$ cat src/rtl/bin_to_bcd.sv
// Sequential double-dabble binary-to-BCD converter, one input bit per clock.
// Optional two's-complement input: the magnitude is converted and the sign reported separately.
module bin_to_bcd #(
  parameter int WIDTH  = 32,
  parameter int DIGITS = 10
) (
  input  logic                  uclk,
  input  logic                  rst_n,
  input  logic [WIDTH-1:0]      in_value,
  input  logic                  in_signed,
  input  logic                  in_vld,
  output logic                  in_rdy,
  output logic                  busy,
  output logic [4*DIGITS-1:0]   out_bcd,
  output logic                  out_neg,
  output logic [3:0]            out_ndigits,
  output logic                  out_vld,
  output logic [1:0]            dbg_state
);

  localparam int CW = (WIDTH > 1) ? $clog2(WIDTH) : 1;

  // Handshake: a request is taken on a rising edge where in_vld && in_rdy;
  // in_rdy is high only in IDLE, so requests during SHIFT/DONE are dropped, not queued.
  typedef enum logic [1:0] {
    IDLE  = 2'd0,
    SHIFT = 2'd1,
    DONE  = 2'd2
  } state_t;

  state_t               state, state_next;
  logic [WIDTH-1:0]     mag;
  logic [4*DIGITS-1:0]  bcd;
  logic [4*DIGITS-1:0]  bcd_adj;
  logic [CW-1:0]        cnt;
  logic                 sign;
  logic                 accept;
  logic                 in_neg;
  logic [WIDTH-1:0]     in_mag;
  logic [3:0]           ndigits;

  assign in_rdy    = (state == IDLE);
  assign busy      = (state != IDLE);
  assign dbg_state = state;
  assign accept    = in_vld && (state == IDLE);
  assign in_neg    = in_signed & in_value[WIDTH-1];
  // The most negative value negates to itself, which read as unsigned is the correct magnitude.
  assign in_mag    = in_neg ? (~in_value + WIDTH'(1)) : in_value;

  always_ff @(posedge uclk or negedge rst_n) begin
    if (!rst_n) state <= IDLE;
    else        state <= state_next;
  end

  always_comb begin
    state_next = state;
    case (state)
      IDLE:    if (accept) state_next = SHIFT;
      SHIFT:   if (cnt == '0) state_next = DONE;
      DONE:    state_next = IDLE;
      default: state_next = IDLE;
    endcase
  end

  always_comb begin
    bcd_adj = bcd;
    for (int i = 0; i < DIGITS; i++) begin
      if (bcd[4*i +: 4] >= 4'd5) bcd_adj[4*i +: 4] = bcd[4*i +: 4] + 4'd3;
    end
  end

  always_comb begin
    ndigits = 4'd1;
    for (int i = 0; i < DIGITS; i++) begin
      if (bcd[4*i +: 4] != 4'd0) ndigits = 4'(i + 1);
    end
  end

  always_ff @(posedge uclk or negedge rst_n) begin
    if (!rst_n) begin
      mag         <= '0;
      bcd         <= '0;
      cnt         <= '0;
      sign        <= 1'b0;
      out_bcd     <= '0;
      out_neg     <= 1'b0;
      out_ndigits <= 4'd0;
      out_vld     <= 1'b0;
    end else begin
      out_vld <= 1'b0;
      case (state)
        IDLE: begin
          if (accept) begin
            sign <= in_neg;
            mag  <= in_mag;
            bcd  <= '0;
            cnt  <= CW'(WIDTH - 1);
          end
        end
        SHIFT: begin
          bcd <= {bcd_adj[4*DIGITS-2:0], mag[WIDTH-1]};
          mag <= {mag[WIDTH-2:0], 1'b0};
          cnt <= cnt - CW'(1);
        end
        DONE: begin
          out_bcd     <= bcd;
          out_neg     <= sign;
          out_ndigits <= ndigits;
          out_vld     <= 1'b1;
        end
        default: ;
      endcase
    end
  end

endmodule

$ cat config.mk
export PLATFORM = ihp-sg13g2
export DESIGN_NAME = bin_to_bcd
export DESIGN_NICKNAME = d
export VERILOG_FILES = /design/src/rtl/bin_to_bcd.sv
export SDC_FILE = /design/constraint.sdc
export NUM_CORES = 1
export LEC_CHECK = 0
export ABC_CLOCK_PERIOD_IN_PS = 1300
export BUFFER_PORTS_ARGS = -buffer_cell sg13g2_buf_2
export CAP_MARGIN = 0
export CORE_MARGIN = 24
export CORE_UTILIZATION = 53
export CTS_CLUSTER_SIZE = 5
export DETAILED_ROUTE_END_ITERATION = 10
export PLACE_DENSITY = 0.82
export SLEW_MARGIN = 40
export SYNTH_ARGS = -nofsm -noshare
export SYNTH_HDL_FRONTEND = slang
export SYNTH_SLANG_ARGS = --single-unit
$ cat constraint.sdc
create_clock -name uclk -period 1.3 [get_ports uclk]
set_input_delay 0.13 -clock uclk [delete_from_list [all_inputs] [get_ports uclk]]
set_output_delay 0.13 -clock uclk [all_outputs]
set_load 0.005 [all_outputs]
==> summary.txt, run 1 <==
Finish
  • Antenna cells: 0
  • Count of fill cells added during filler insertion: a little over 1000
  • Number of nets in the layout: about 900
  • Ratio of cells with drive above 1 in the final layout: between 10% and 20%
  • Synthesis-to-finish area growth: 20.6%
  • Final cell count without fillers: about 860

Timing
  • Number of pins exceeding their max-slew limit in the final report: 0
  • Rel. slew slack: about 86%
  • Worst Max-Slew Pin Slew: between 0.3 and 0.4 ns
  • Final setup viols: 0
  • Unrepaired setup endpoints after global routing: false
  • Number of max-fanout violations in the final report: 1
  • Period Utilization, post-route: a little over 90%
  • Maximum achievable frequency: a little over 800 MHz
  • Setup Total Neg Slack: 0 ns
  • Final Critical Period: ~1.2 ns
  • Post-route clock skew: about 0.0083 ns
  • Hold violation total from the final report: 0

Power
  • Sequential share of power: 48.9%
  • Peak VDD IR: roughly 0.015 V
  • Lkg Pwr: roughly 590 nW
  • Power per standard cell area: between 1000 and 1500 mW/mm2
  • Power share of the clock group: between 30% and 40%
  • Comb pwr share: 18.4%
  • Sw Share: between 20% and 30%
  • Internal Dissipation: around 12 mW
  • Net switching power figure: 3.78 mW

Yosys
  • Count of mapped cells out of synthesis: between 600 and 700
  • Post-synth top area share: between 50% and 60%
  • Synth Area per Inst: ~17 um2
  • Main area contributors after synthesis: sg13g2_dfrbpq_1 51%, sg13g2_mux2_1 7.1%, sg13g2_o21ai_1 6.2%
  • Prevailing post-synth register cell: sg13g2_dfrbpq_1
  • FF+latch count, synth: approximately 130
  • Total number of yosys warnings: 1
  • Number of library cell types mapped by synthesis: 33
  • Share of synthesized area occupied by flip-flops and latches: about half
  • Post-synth net total: between 700 and 800
  • Cell area after synthesis: between 0.01 and 0.015 mm2
  • Yosys top cell by area: sg13g2_dfrbpq_1

Clock tree
  • Maximum count of clock buffers along a single path: 3
  • Insertion delay to the later sink of the worst-skew pair: about 0.36 ns
  • CTS buffer count: roughly 50
  • Number of levels in the clock H-tree: 5
  • Clock root buffer master: sg13g2_buf_8
  • TritonCTS clock tree: done
  • Worst-path clk slew: about 0.020 ns
  • Total number of clock tree sinks: roughly 130

Placement
  • Cell count after placement: 808
  • RePlAce Congestion: around 0.54
  • PortBufs: between 80 and 90
  • DP Wirelength: between 15000 and 20000 um

Worst setup path
  • Critical path class: in -> reg
  • Cells traversed along the worst timing path: dlygate4sd3_1 -> buf_2 -> nor4_1 -> nand3_1 -> buf_2 -> nor4_1 -> mux2_1 -> nand3_1
  • Capture instance of the worst register-to-register path: bcd[15]
  • Critical path launch point: in_value[19]
  • Maximum fanout count along the critical path: 8
  • Req. time, crit path: between 1.5 and 2 ns
  • Number of cells on the worst reg-to-reg path: 6
  • Setup crit end kind: flop
  • Endpoint arrival time on the critical path: 1.45 ns
  • Critical Path Source Type: input pin
  • Slack of the worst reg-to-reg path: between 0.1 and 0.15 ns
  • Max incr delay on CP: 0.36 ns
  • R2r startpoint: dbg_state[0]
  • Crit path buf inv count: 3
  • Largest delay contributor family on the critical path: buffers and inverters
  • Critical Path Slowest Stage Cell: sg13g2_dlygate4sd3_1

Floorplanning
  • Cell Rows: 39
  • Total number of tap cells: 0
  • Horizontal die dimension: between 150 and 200 um
  • Chip Height: a little under 200 um
  • Core Footprint: 0.0221 mm2
  • Die Outline Area: 0.0395 mm2
  • Initial Utilization: 54.3%
  • I/O pin total: 86

Detailed routing
  • DR vias/cell: roughly 6.7
  • Drt first pass iters: 4
  • Post-route antenna net violation count: 0
  • Initial DRC Count: ~420
  • Post-Route WL: 23700 um
  • Drc violations: 0
  • Average wire length per cell after detail routing: around 27 um
  • Via count of the routed design: just under 6000

GRT
  • GR Overflow Total: 0
  • Total Routing Usage GR: 8.03%
  • Antenna violations before repair: 0
  • Vias in the first global route: roughly 5700
  • Pin count of the biggest net entering global routing: 17
  • Global-route wire length before repair: approximately 38000 um

Min path
  • Hold path depth: 3
  • Class of the tightest hold or removal check: in -> reg
  • Worst hold endpoint: mag[21]
  • Hold Crit Start: in_value[21]

Outcome
  • Result of the run: complete, but fails checks
  • Violated checks: max-fanout violations

Flow run
  • # Max-Cap Violations: 0
cell usage after synthesis, types with 10 or more instances:
| master | instances |
|---|---|
| sg13g2_dfrbpq_1 | 126 |
| sg13g2_o21ai_1 | 82 |
| sg13g2_a22oi_1 | 57 |
| sg13g2_nand2_1 | 52 |
| sg13g2_mux2_1 | 47 |
| sg13g2_buf_1 | 44 |
| sg13g2_inv_1 | 37 |
| sg13g2_nand3_1 | 36 |
| sg13g2_nor2_1 | 34 |
| sg13g2_nor3_1 | 22 |
| sg13g2_a21oi_1 | 18 |
| sg13g2_or2_1 | 15 |
| sg13g2_xor2_1 | 15 |
| sg13g2_nor4_1 | 14 |
| sg13g2_xnor2_1 | 12 |
| sg13g2_buf_2 | 11 |
| sg13g2_nand2b_1 | 11 |
| sg13g2_nand4_1 | 10 |
power by group through the flow:
stage / clock network, mW / logic (mW) / registers (mW)
floorplan: 0 / 2.35 / 7.15
finish: 5.07 / 2.85 / 7.59
global route: 5.32 / 3.20 / 7.70
CTS: 5.10 / 2.82 / 7.59
detailed placement: 0 / 2.78 / 7.61
global placement: 0 / 2.61 / 7.54
metal layers:
| layer | wire length [um] | global-route usage [%] | vias up |
|---|---|---|---|
| Metal1 | - | - | 2894 |
| Metal2 | 12600 | 21.3 | 2645 |
| Metal3 | 9950 | 11.9 | 229 |
| Metal4 | 1090 | 0.0226 | 2 |
| Metal5 | 5 | 0 | - |
layout make-up:
cell class / instances / area (um2) / share of cell area [%]
sequential: 126 / 6170 / 42.6
clock inverter: 2 / 10.9 / 0.0751
multi-input combinational: 464 / 4960 / 34.2
timing repair buffer: 182 / 1640 / 11.3
clock buffer: 49 / 1500 / 10.4
inverter: 39 / 218 / 1.50
flip-flops by register name, summed over array words and instances (netlist names):
register and flops:
bcd 40, cnt 5, dbg_state 2, mag 32, out_bcd 40, out_ndigits 4
out_neg 1, out_vld 1, sign 1
worst reg2reg max path, delay by kind of cell, from the launching register on:
| kind | cells | stage delay [ns] |
|---|---|---|
| flip-flops | 1 | 0.25 |
| buffers and inverters | 3 | 0.49 |
| AND/OR/NAND/NOR | 3 | 0.32 |
timing repair:
action,CTS,global route
resized for setup,0,6
setup endpoints to repair,0,36
hold buffers,3,0
setup buffers,0,0
hold endpoints to repair,3,0
through the flow:
stage                     util, %  instance area [um2]  worst slack (ns)  total power [mW]  hold WS (ns)
after CTS                    65.4                14500            0.0479              15.5       0.00536
after floorplan                 -                12000             0.103              9.50         0.227
final                        65.5                14500            0.0842              15.5        0.0128
after detailed placement     58.4                12900          0.000955              10.4         0.284
after global placement       58.4                12900            0.0171              10.1         0.274
after global routing         65.5                14500          0.000272              16.2       0.00413
worst max-delay path by stage:
stage	to	cells past startpoint
floorplan	mag[22]	8
global placement	mag[15]	7
detailed placement	mag[29]	7
CTS	bcd[3]	6
global route	bcd[1]	7
finish	mag[30]	8
cell usage in the layout, fill, tap and decap left out, drive strengths merged, types with 11 or more instances in the layout:
| master | count |
|---|---|
| a21oi | 18 |
| a22oi | 57 |
| buf | 228 |
| dfrbpq | 126 |
| inv | 41 |
| mux2 | 47 |
| nand2 | 52 |
| nand2b | 11 |
| nand3 | 36 |
| nor2 | 34 |
| nor3 | 25 |
| nor4 | 18 |
| o21ai | 82 |
| or2 | 16 |
| xnor2 | 12 |
| xor2 | 15 |
cell families (layout without fill, tap and decap cells):
| logic type | after synthesis | after routing | synth area share (%) |
|---|---|---|---|
| buffers and inverters | 105 | 272 | 7.47 |
| multiplexers | 47 | 47 | 7.09 |
| AO/OA/AOI/OAI | 163 | 163 | 13.4 |
| AND/OR/NAND/NOR | 227 | 227 | 17.4 |
| XOR/XNOR | 27 | 27 | 3.26 |
| flip-flops | 126 | 126 | 51.3 |
(Power assumes the default switching activity.)
==> inputs of run 2 (changes only) <==
Settings changed: CORE_UTILIZATION 53 to 54, CTS_BUF_LIST from default to sg13g2_buf_8, PLACE_DENSITY 0.82 to 0.83, SLEW_MARGIN 40 to default.
==> run 2 against run 1 <==
- the flow still finishes with violations (max-fanout violations)
- clock power fell by 21%
- die area down 1.4%
- routed wire length is 4.5% higher
- flip-flop and latch count unchanged
- critical path depth is 2 lower
- worst setup slack better by 0.0054 ns
- global-route usage up 0.46 points
- cell count is 0.46% higher
- sequential share of layout area up 0.85 points
==> summary.txt, run 2 (synthesis gave the netlist of run 1 again) <==
Detailed routing
  • Drt first pass iters: 5 (was 4)
  • Post-route antenna net violation count: 0 (unchanged)
  • Metal4 routed wirelength: 1310 um (was 1090 um)
  • DR vias/cell: 6.84 (was 6.69)
  • Topmost layer with routed signal wires: Metal5 (unchanged)
  • Routed length on Metal2: 13300 um (was 12600 um)
  • Drc violations: 0 (unchanged)
  • Via count of the routed design: 5926 (was 5770)
  • Average wire length per cell after detail routing: 28.6 um (was 27.5 um)
  • Metal3 routed WL: 10200 um (was 9950 um)
  • Initial DRC Count: 540 (was 421)
  • Post-Route WL: 24800 um (was 23700 um)

Clock tree
  • CTS buffer count: 49 (unchanged)
  • Number of levels in the clock H-tree: 5 (unchanged)
  • TritonCTS clock tree: done (unchanged)
  • Insertion delay to the later sink of the worst-skew pair: 0.30 ns (was 0.36 ns)
  • Maximum count of clock buffers along a single path: 3 (unchanged)
  • Total number of clock tree sinks: 126 (unchanged)
  • Clock root buffer master: sg13g2_buf_8 (unchanged)
  • Post-CTS Setup Bufs: 0 (unchanged)
  • Worst-path clk slew: 0.02 ns (about the same)

Worst setup path
  • R2r startpoint: dbg_state[0] (unchanged)
  • Endpoint arrival time on the critical path: 1.38 ns (was 1.45 ns)
  • Setup crit end kind: flop (unchanged)
  • Endpoint of the most critical setup path: bcd[3] (was mag[30])
  • Capture instance of the worst register-to-register path: bcd[3] (was bcd[15])
  • Number of cells on the worst reg-to-reg path: 6 (unchanged)
  • Req. time, crit path: 1.47 ns (was 1.53 ns)
  • Slack of the worst reg-to-reg path: 0.09 ns (was 0.11 ns)
  • Critical path launch point: dbg_state[0] (was in_value[19])
  • Critical path class: reg -> reg (was in -> reg)
  • Maximum fanout count along the critical path: 7 (was 8)
  • Critical Path Source Type: flop (was input pin)

GRT
  • Global-route wire length before repair: 39100 um (was 37800 um)
  • Pin count of the biggest net entering global routing: 17 (unchanged)
  • Total Routing Usage GR: 8.49% (was 8.03%)
  • Vias in the first global route: 5718 (was 5732)
  • GR Overflow Total: 0 (unchanged)
  • Antenna violations before repair: 0 (unchanged)

Timing
  • Post-route clock skew: 0.00511 ns (was 0.00827 ns)
  • Hold violation total from the final report: 0 (unchanged)
  • Worst Max-Slew Pin Slew: 0.288 ns (was 0.357 ns)
  • Period Utilization, post-route: 93.1% (was 93.5%)
  • Maximum achievable frequency: 826 MHz (was 823 MHz)
  • Final setup viols: 0 (unchanged)
  • Number of pins exceeding their max-slew limit in the final report: 0 (unchanged)
  • Number of max-fanout violations in the final report: 1 (unchanged)
  • Final Critical Period: 1.21 ns (was 1.22 ns)
  • Unrepaired setup endpoints after global routing: false (unchanged)
  • Rel. slew slack: 88.5% (was 85.8%)

Finish
  • Most frequent standard cell in the layout excluding fill and tap cells: sg13g2_dfrbpq_1 (unchanged)
  • Utilization after layout: 66.5% (was 65.5%)
  • Summed area of non-filler cells in the final layout: 0.0142 mm2 (was 0.0145 mm2)
  • Commonest cells after routing, fill and taps aside: 125 x sg13g2_dfrbpq_1, 102 x sg13g2_buf_2, 82 x sg13g2_o21ai_1, 71 x sg13g2_buf_1 (was 126 x sg13g2_dfrbpq_1, 98 x sg13g2_buf_2, 82 x sg13g2_o21ai_1, 73 x sg13g2_buf_1, 57 x sg13g2_a22oi_1)
  • Antenna cells: 0 (unchanged)
  • Number of nets in the layout: 902 (was 898)
  • Synthesis-to-finish area growth: 18.3% (was 20.6%)
  • Ratio of cells with drive above 1 in the final layout: 20.4% (was 19.4%)
  • Largest regs: bcd (40), out_bcd (40), mag (32) (unchanged)

Floorplanning
  • Chip Height: 197 um (was 199 um)
  • Core Footprint: 0.0214 mm2 (was 0.0221 mm2)
  • I/O pin total: 86 (unchanged)
  • Initial Utilization: 56.3% (was 54.3%)
  • Horizontal die dimension: 197 um (was 199 um)
  • Total number of tap cells: 0 (unchanged)
  • Cell Rows: 38 (was 39)
  • Die Outline Area: 0.0389 mm2 (was 0.0395 mm2)

Power
  • Power per standard cell area: 1020 mW/mm2 (was 1070 mW/mm2)
  • Lkg Pwr: 552 nW (was 594 nW)
  • Peak VDD IR: 0.0132 V (was 0.0154 V)

Flow run
  • # Max-Cap Violations: 0 (unchanged)

Placement
  • RePlAce Congestion: 0.526 (was 0.537)
  • DP Wirelength: 18600 um (was 17900 um)
  • Area of placed instances: 0.0130 mm2 (was 0.0129 mm2)
  • PortBufs: 85 (unchanged)

Min path
  • Class of the tightest hold or removal check: in -> reg (unchanged)

Outcome
  • Violated checks: max-fanout violations (unchanged)
  • Result of the run: complete, but fails checks (unchanged)
==> run 2: cell count changes in the layout (fill, tap and decap cells not counted), sizes merged <==
cell / previous run / this run
dlygate4sd3: 3 / 0
buf: 228 / 235
==> run 2: per-stage QoR <==
step | total power [mW] | hold WS (ns) | setup slack, ns | std cells | setup TNS (ns)
after floorplan | 9.50 | 0.227 | 0.103 | 695 | 0
after global placement | 10.2 | 0.274 | 0.0141 | 813 | 0
after detailed placement | 10.4 | 0.279 | -0.0491 | 815 | -0.154
after CTS | 14.5 | 0.0555 | 0.0470 | 866 | 0
after global routing | 15.2 | 0.0644 | 0.000353 | 866 | 0
final | 14.5 | 0.0705 | 0.0897 | 866 | 0
==> run 2: repair_timing <==
| item | 4_1_cts | 5_1_grt |
|---|---|---|
| endpoints found under the setup margin | 0 | 18 |
| resized for setup | 0 | 4 |
| hold buffers | 0 | 0 |
==> run 2: critical path, cell delays in order (launching register included) <==
cell and delay (ns):
sg13g2_dfrbpq_1 0.27, sg13g2_buf_1 0.13, sg13g2_nand2_1 0.17, sg13g2_buf_1 0.19, sg13g2_nor3_1 0.14, sg13g2_o21ai_1 0.12
sg13g2_nand2_1 0.07
==> run 2: worst min-delay path by stage <==
stage                     slack (ns)  cells past startpoint         start       to
final                           0.07                      3  in_value[21]  mag[21]
after global routing            0.06                      3  in_value[30]  mag[30]
after CTS                       0.06                      3  in_value[21]  mag[21]
after detailed placement        0.28                      2          sign     sign
after global placement          0.27                      2          sign     sign
after floorplan                 0.23                      0         rst_n   bcd[0]
==> run 2: power breakdown <==
part / total [mW] / switching (mW) / internal (mW)
combinational: 2.91 / 1.64 / 1.27
sequential: 7.61 / 0.767 / 6.84
clock: 4.02 / 1.27 / 2.75
total: 14.5 / 3.68 / 10.9
==> run 2: per-layer routing <==
layer / vias to the layer above / GRT usage (%)
Metal1: 2907 / -
Metal2: 2742 / 23.0
Metal3: 273 / 12.0
Metal4: 4 / 0.205
Metal5: - / 0
==> run 2: cell type report <==
type / count / area [um2]
Fill cell: 996 / 7150
Sequential cell: 126 / 6170
Multi-Input combinational cell: 464 / 4960
Timing Repair Buffer: 186 / 1700
Clock buffer: 49 / 1160
Inverter: 39 / 221
Clock inverter: 2 / 10.9
==> inputs of run 3 (changes only) <==
Settings changed: ABC_CLOCK_PERIOD_IN_PS 1300 to 1530, CORE_UTILIZATION 54 to 56, PLACE_DENSITY 0.83 to 0.82.
Clock period 1.3 ns to 1.53 ns, I/O delays scaled along.
==> run 3 against run 2 <==
- the run still ends with max-fanout violations unresolved
- fmax down 5.7%
- non-clock buffer count down 9
- flip-flop and latch count unchanged
- sequential power down 16%
- total power down 16%
- die area down 2.7%
- critical path type unchanged
- largest cell class unchanged
==> summary.txt, run 3 (synthesis gave the netlist of run 1 again) <==
Outcome
  • Result of the run: complete, but fails checks (unchanged)
  • Violated checks: max-fanout violations (unchanged)

GRT
  • Vias in the first global route: 5570 (was 5718)
  • Total Routing Usage GR: 8.08% (was 8.49%)
  • Pin count of the biggest net entering global routing: 17 (unchanged)
  • GR Overflow Total: 0 (unchanged)
  • Antenna violations before repair: 0 (unchanged)
  • Global-route wire length before repair: 36800 um (was 39100 um)
  • Metal2 usage: 21.2% (was 23.0%)
  • Most used routing layer in global routing: Metal2 (unchanged)
  • Metal3 usage in global routing: 12.0% (about the same)
  • Fraction of Metal4 tracks used by global routing: 0.0459% (was 0.205%)

Finish
  • Ratio of cells with drive above 1 in the final layout: 18.3% (was 20.4%)
  • Commonest cells after routing, fill and taps aside: 126 x sg13g2_dfrbpq_1, 94 x sg13g2_buf_2, 82 x sg13g2_o21ai_1, 79 x sg13g2_buf_1, 57 x sg13g2_a22oi_1 (was 125 x sg13g2_dfrbpq_1, 102 x sg13g2_buf_2, 82 x sg13g2_o21ai_1, 71 x sg13g2_buf_1)
  • Largest regs: bcd (40), out_bcd (40), mag (32) (unchanged)
  • Area of the multi-input gates: 0.00496 mm2 (about the same)
  • Count of fill cells added during filler insertion: 989 (was 996)
  • Synthesis-to-finish area growth: 16.5% (was 18.3%)
  • Summed area of non-filler cells in the final layout: 0.0140 mm2 (was 0.0142 mm2)
  • Most frequent standard cell in the layout excluding fill and tap cells: sg13g2_dfrbpq_1 (unchanged)
  • Sequential standard cell area: 0.00617 mm2 (about the same)
  • Number of nets in the layout: 893 (was 902)
  • Antenna cells: 0 (unchanged)

Clock tree
  • Count of hold-fix buffers inserted at cts: 0 (unchanged)
  • Number of levels in the clock H-tree: 5 (unchanged)
  • Total number of clock tree sinks: 126 (unchanged)
  • Maximum count of clock buffers along a single path: 3 (unchanged)
  • Insertion delay to the later sink of the worst-skew pair: 0.30 ns (about the same)
  • TritonCTS clock tree: done (unchanged)
  • Post-CTS Setup Bufs: 0 (unchanged)
  • Worst-path clk slew: 0.03 ns (was 0.02 ns)
  • Clock root buffer master: sg13g2_buf_8 (unchanged)
  • CTS buffer count: 49 (unchanged)
  • CTS resizes: 0 (unchanged)

Worst setup path
  • Maximum fanout count along the critical path: 8 (was 7)
  • Slack of the worst reg-to-reg path: 0.25 ns (was 0.09 ns)
  • Critical path class: reg -> reg (unchanged)
  • Critical Path Source Type: flop (unchanged)
  • Endpoint of the most critical setup path: bcd[3] (unchanged)
  • Critical path launch point: dbg_state[1] (was dbg_state[0])
  • Setup crit end kind: flop (unchanged)
  • Capture instance of the worst register-to-register path: bcd[3] (unchanged)
  • Number of cells on the worst reg-to-reg path: 6 (unchanged)
  • R2r startpoint: dbg_state[1] (was dbg_state[0])
  • Req. time, crit path: 1.71 ns (was 1.47 ns)
  • Endpoint arrival time on the critical path: 1.46 ns (was 1.38 ns)

Power
  • Power per standard cell area: 870 mW/mm2 (was 1020 mW/mm2)
  • Lkg Pwr: 539 nW (was 552 nW)
  • Peak VDD IR: 0.00900 V (was 0.0132 V)
  • Power Total: 12.2 mW (was 14.5 mW)

Detailed routing
  • Initial DRC Count: 327 (was 540)
  • Drc violations: 0 (unchanged)
  • Drt first pass iters: 4 (was 5)
  • Average wire length per cell after detail routing: 26.7 um (was 28.6 um)
  • Via count of the routed design: 5716 (was 5926)
  • DR vias/cell: 6.67 (was 6.84)
  • Post-route antenna net violation count: 0 (unchanged)
  • Post-Route WL: 22900 um (was 24800 um)

Timing
  • Rel. slew slack: 86.1% (was 88.5%)
  • Post-route clock skew: 0.0113 ns (was 0.00511 ns)
  • Number of max-fanout violations in the final report: 1 (unchanged)
  • Final setup viols: 0 (unchanged)
  • Post-route worst setup slack: 0.246 ns (was 0.0897 ns)
  • Hold violation total from the final report: 0 (unchanged)
  • Period Utilization, post-route: 83.9% (was 93.1%)
  • Number of pins exceeding their max-slew limit in the final report: 0 (unchanged)
  • Maximum achievable frequency: 779 MHz (was 826 MHz)
  • Setup Total Neg Slack: 0 ns (unchanged)
  • Worst Max-Slew Pin Slew: 0.348 ns (was 0.288 ns)
  • Unrepaired setup endpoints after global routing: false (unchanged)
  • Final Critical Period: 1.28 ns (was 1.21 ns)

Placement
  • DP Wirelength: 17400 um (was 18600 um)
  • Placement Setup Slack: 0.128 ns (was -0.0491 ns)
  • Area of placed instances: 0.0128 mm2 (was 0.0130 mm2)
  • RePlAce Congestion: 0.509 (was 0.526)
  • PortBufs: 85 (unchanged)

Floorplanning
  • Die Outline Area: 0.0378 mm2 (was 0.0389 mm2)
  • Horizontal die dimension: 195 um (was 197 um)
  • I/O pin total: 86 (unchanged)
  • Chip Height: 195 um (was 197 um)
  • Cell Rows: 38 (unchanged)
  • Initial Utilization: 57.2% (was 56.3%)
  • Core Footprint: 0.0210 mm2 (was 0.0214 mm2)
  • Total number of tap cells: 0 (unchanged)

Flow run
  • # Max-Cap Violations: 0 (unchanged)

Min path
  • Class of the tightest hold or removal check: in -> reg (unchanged)
-- run 3: metal layers --
metal   part of all wire [%]  routed length, um
Metal2                    53              12100
Metal3                    42               9730
Metal4                   4.5               1030
Metal5                 0.026                  6
-- run 3: where the power goes --
| part | switching (mW) | internal, mW | total, mW |
|---|---|---|---|
| registers | 0.623 | 5.81 | 6.43 |
| logic | 1.32 | 1.01 | 2.33 |
| clock network | 1.09 | 2.34 | 3.43 |
-- run 3: worst max-delay path, stage by stage, from the launching register on --
cell and delay, ns:
sg13g2_dfrbpq_1 0.23, sg13g2_inv_1 0.16, sg13g2_nand2_1 0.27, sg13g2_buf_1 0.23, sg13g2_nor3_1 0.16, sg13g2_o21ai_1 0.08
sg13g2_nand2_1 0.04
-- run 3: worst min-delay path by stage --
stage,start,to,slack [ns],cells after the start
after floorplan,rst_n,bcd[0],0.25,0
after global placement,sign,sign,0.27,2
after detailed placement,cnt[3],cnt[3],0.28,1
after CTS,in_value[0],mag[0],0.06,3
after global routing,in_value[0],mag[0],0.06,3
final,in_value[30],mag[30],0.08,3
-- run 3: metrics by stage --
step,hold WS [ns],std cells,utilization [%]
floorplan,0.250,695,-
global route,0.0642,857,66.6
CTS,0.0581,857,66.6
finish,0.0781,857,66.6
detailed placement,0.284,806,61.1
global placement,0.273,805,61.1
-- run 3: cell type report --
class | count | share of cell area (%)
inverter | 39 | 1.54
timing repair buffer | 177 | 10.7
clock inverter | 2 | 0.0777
clock buffer | 49 | 8.25
sequential | 126 | 44.1
multi-input combinational | 464 | 35.4
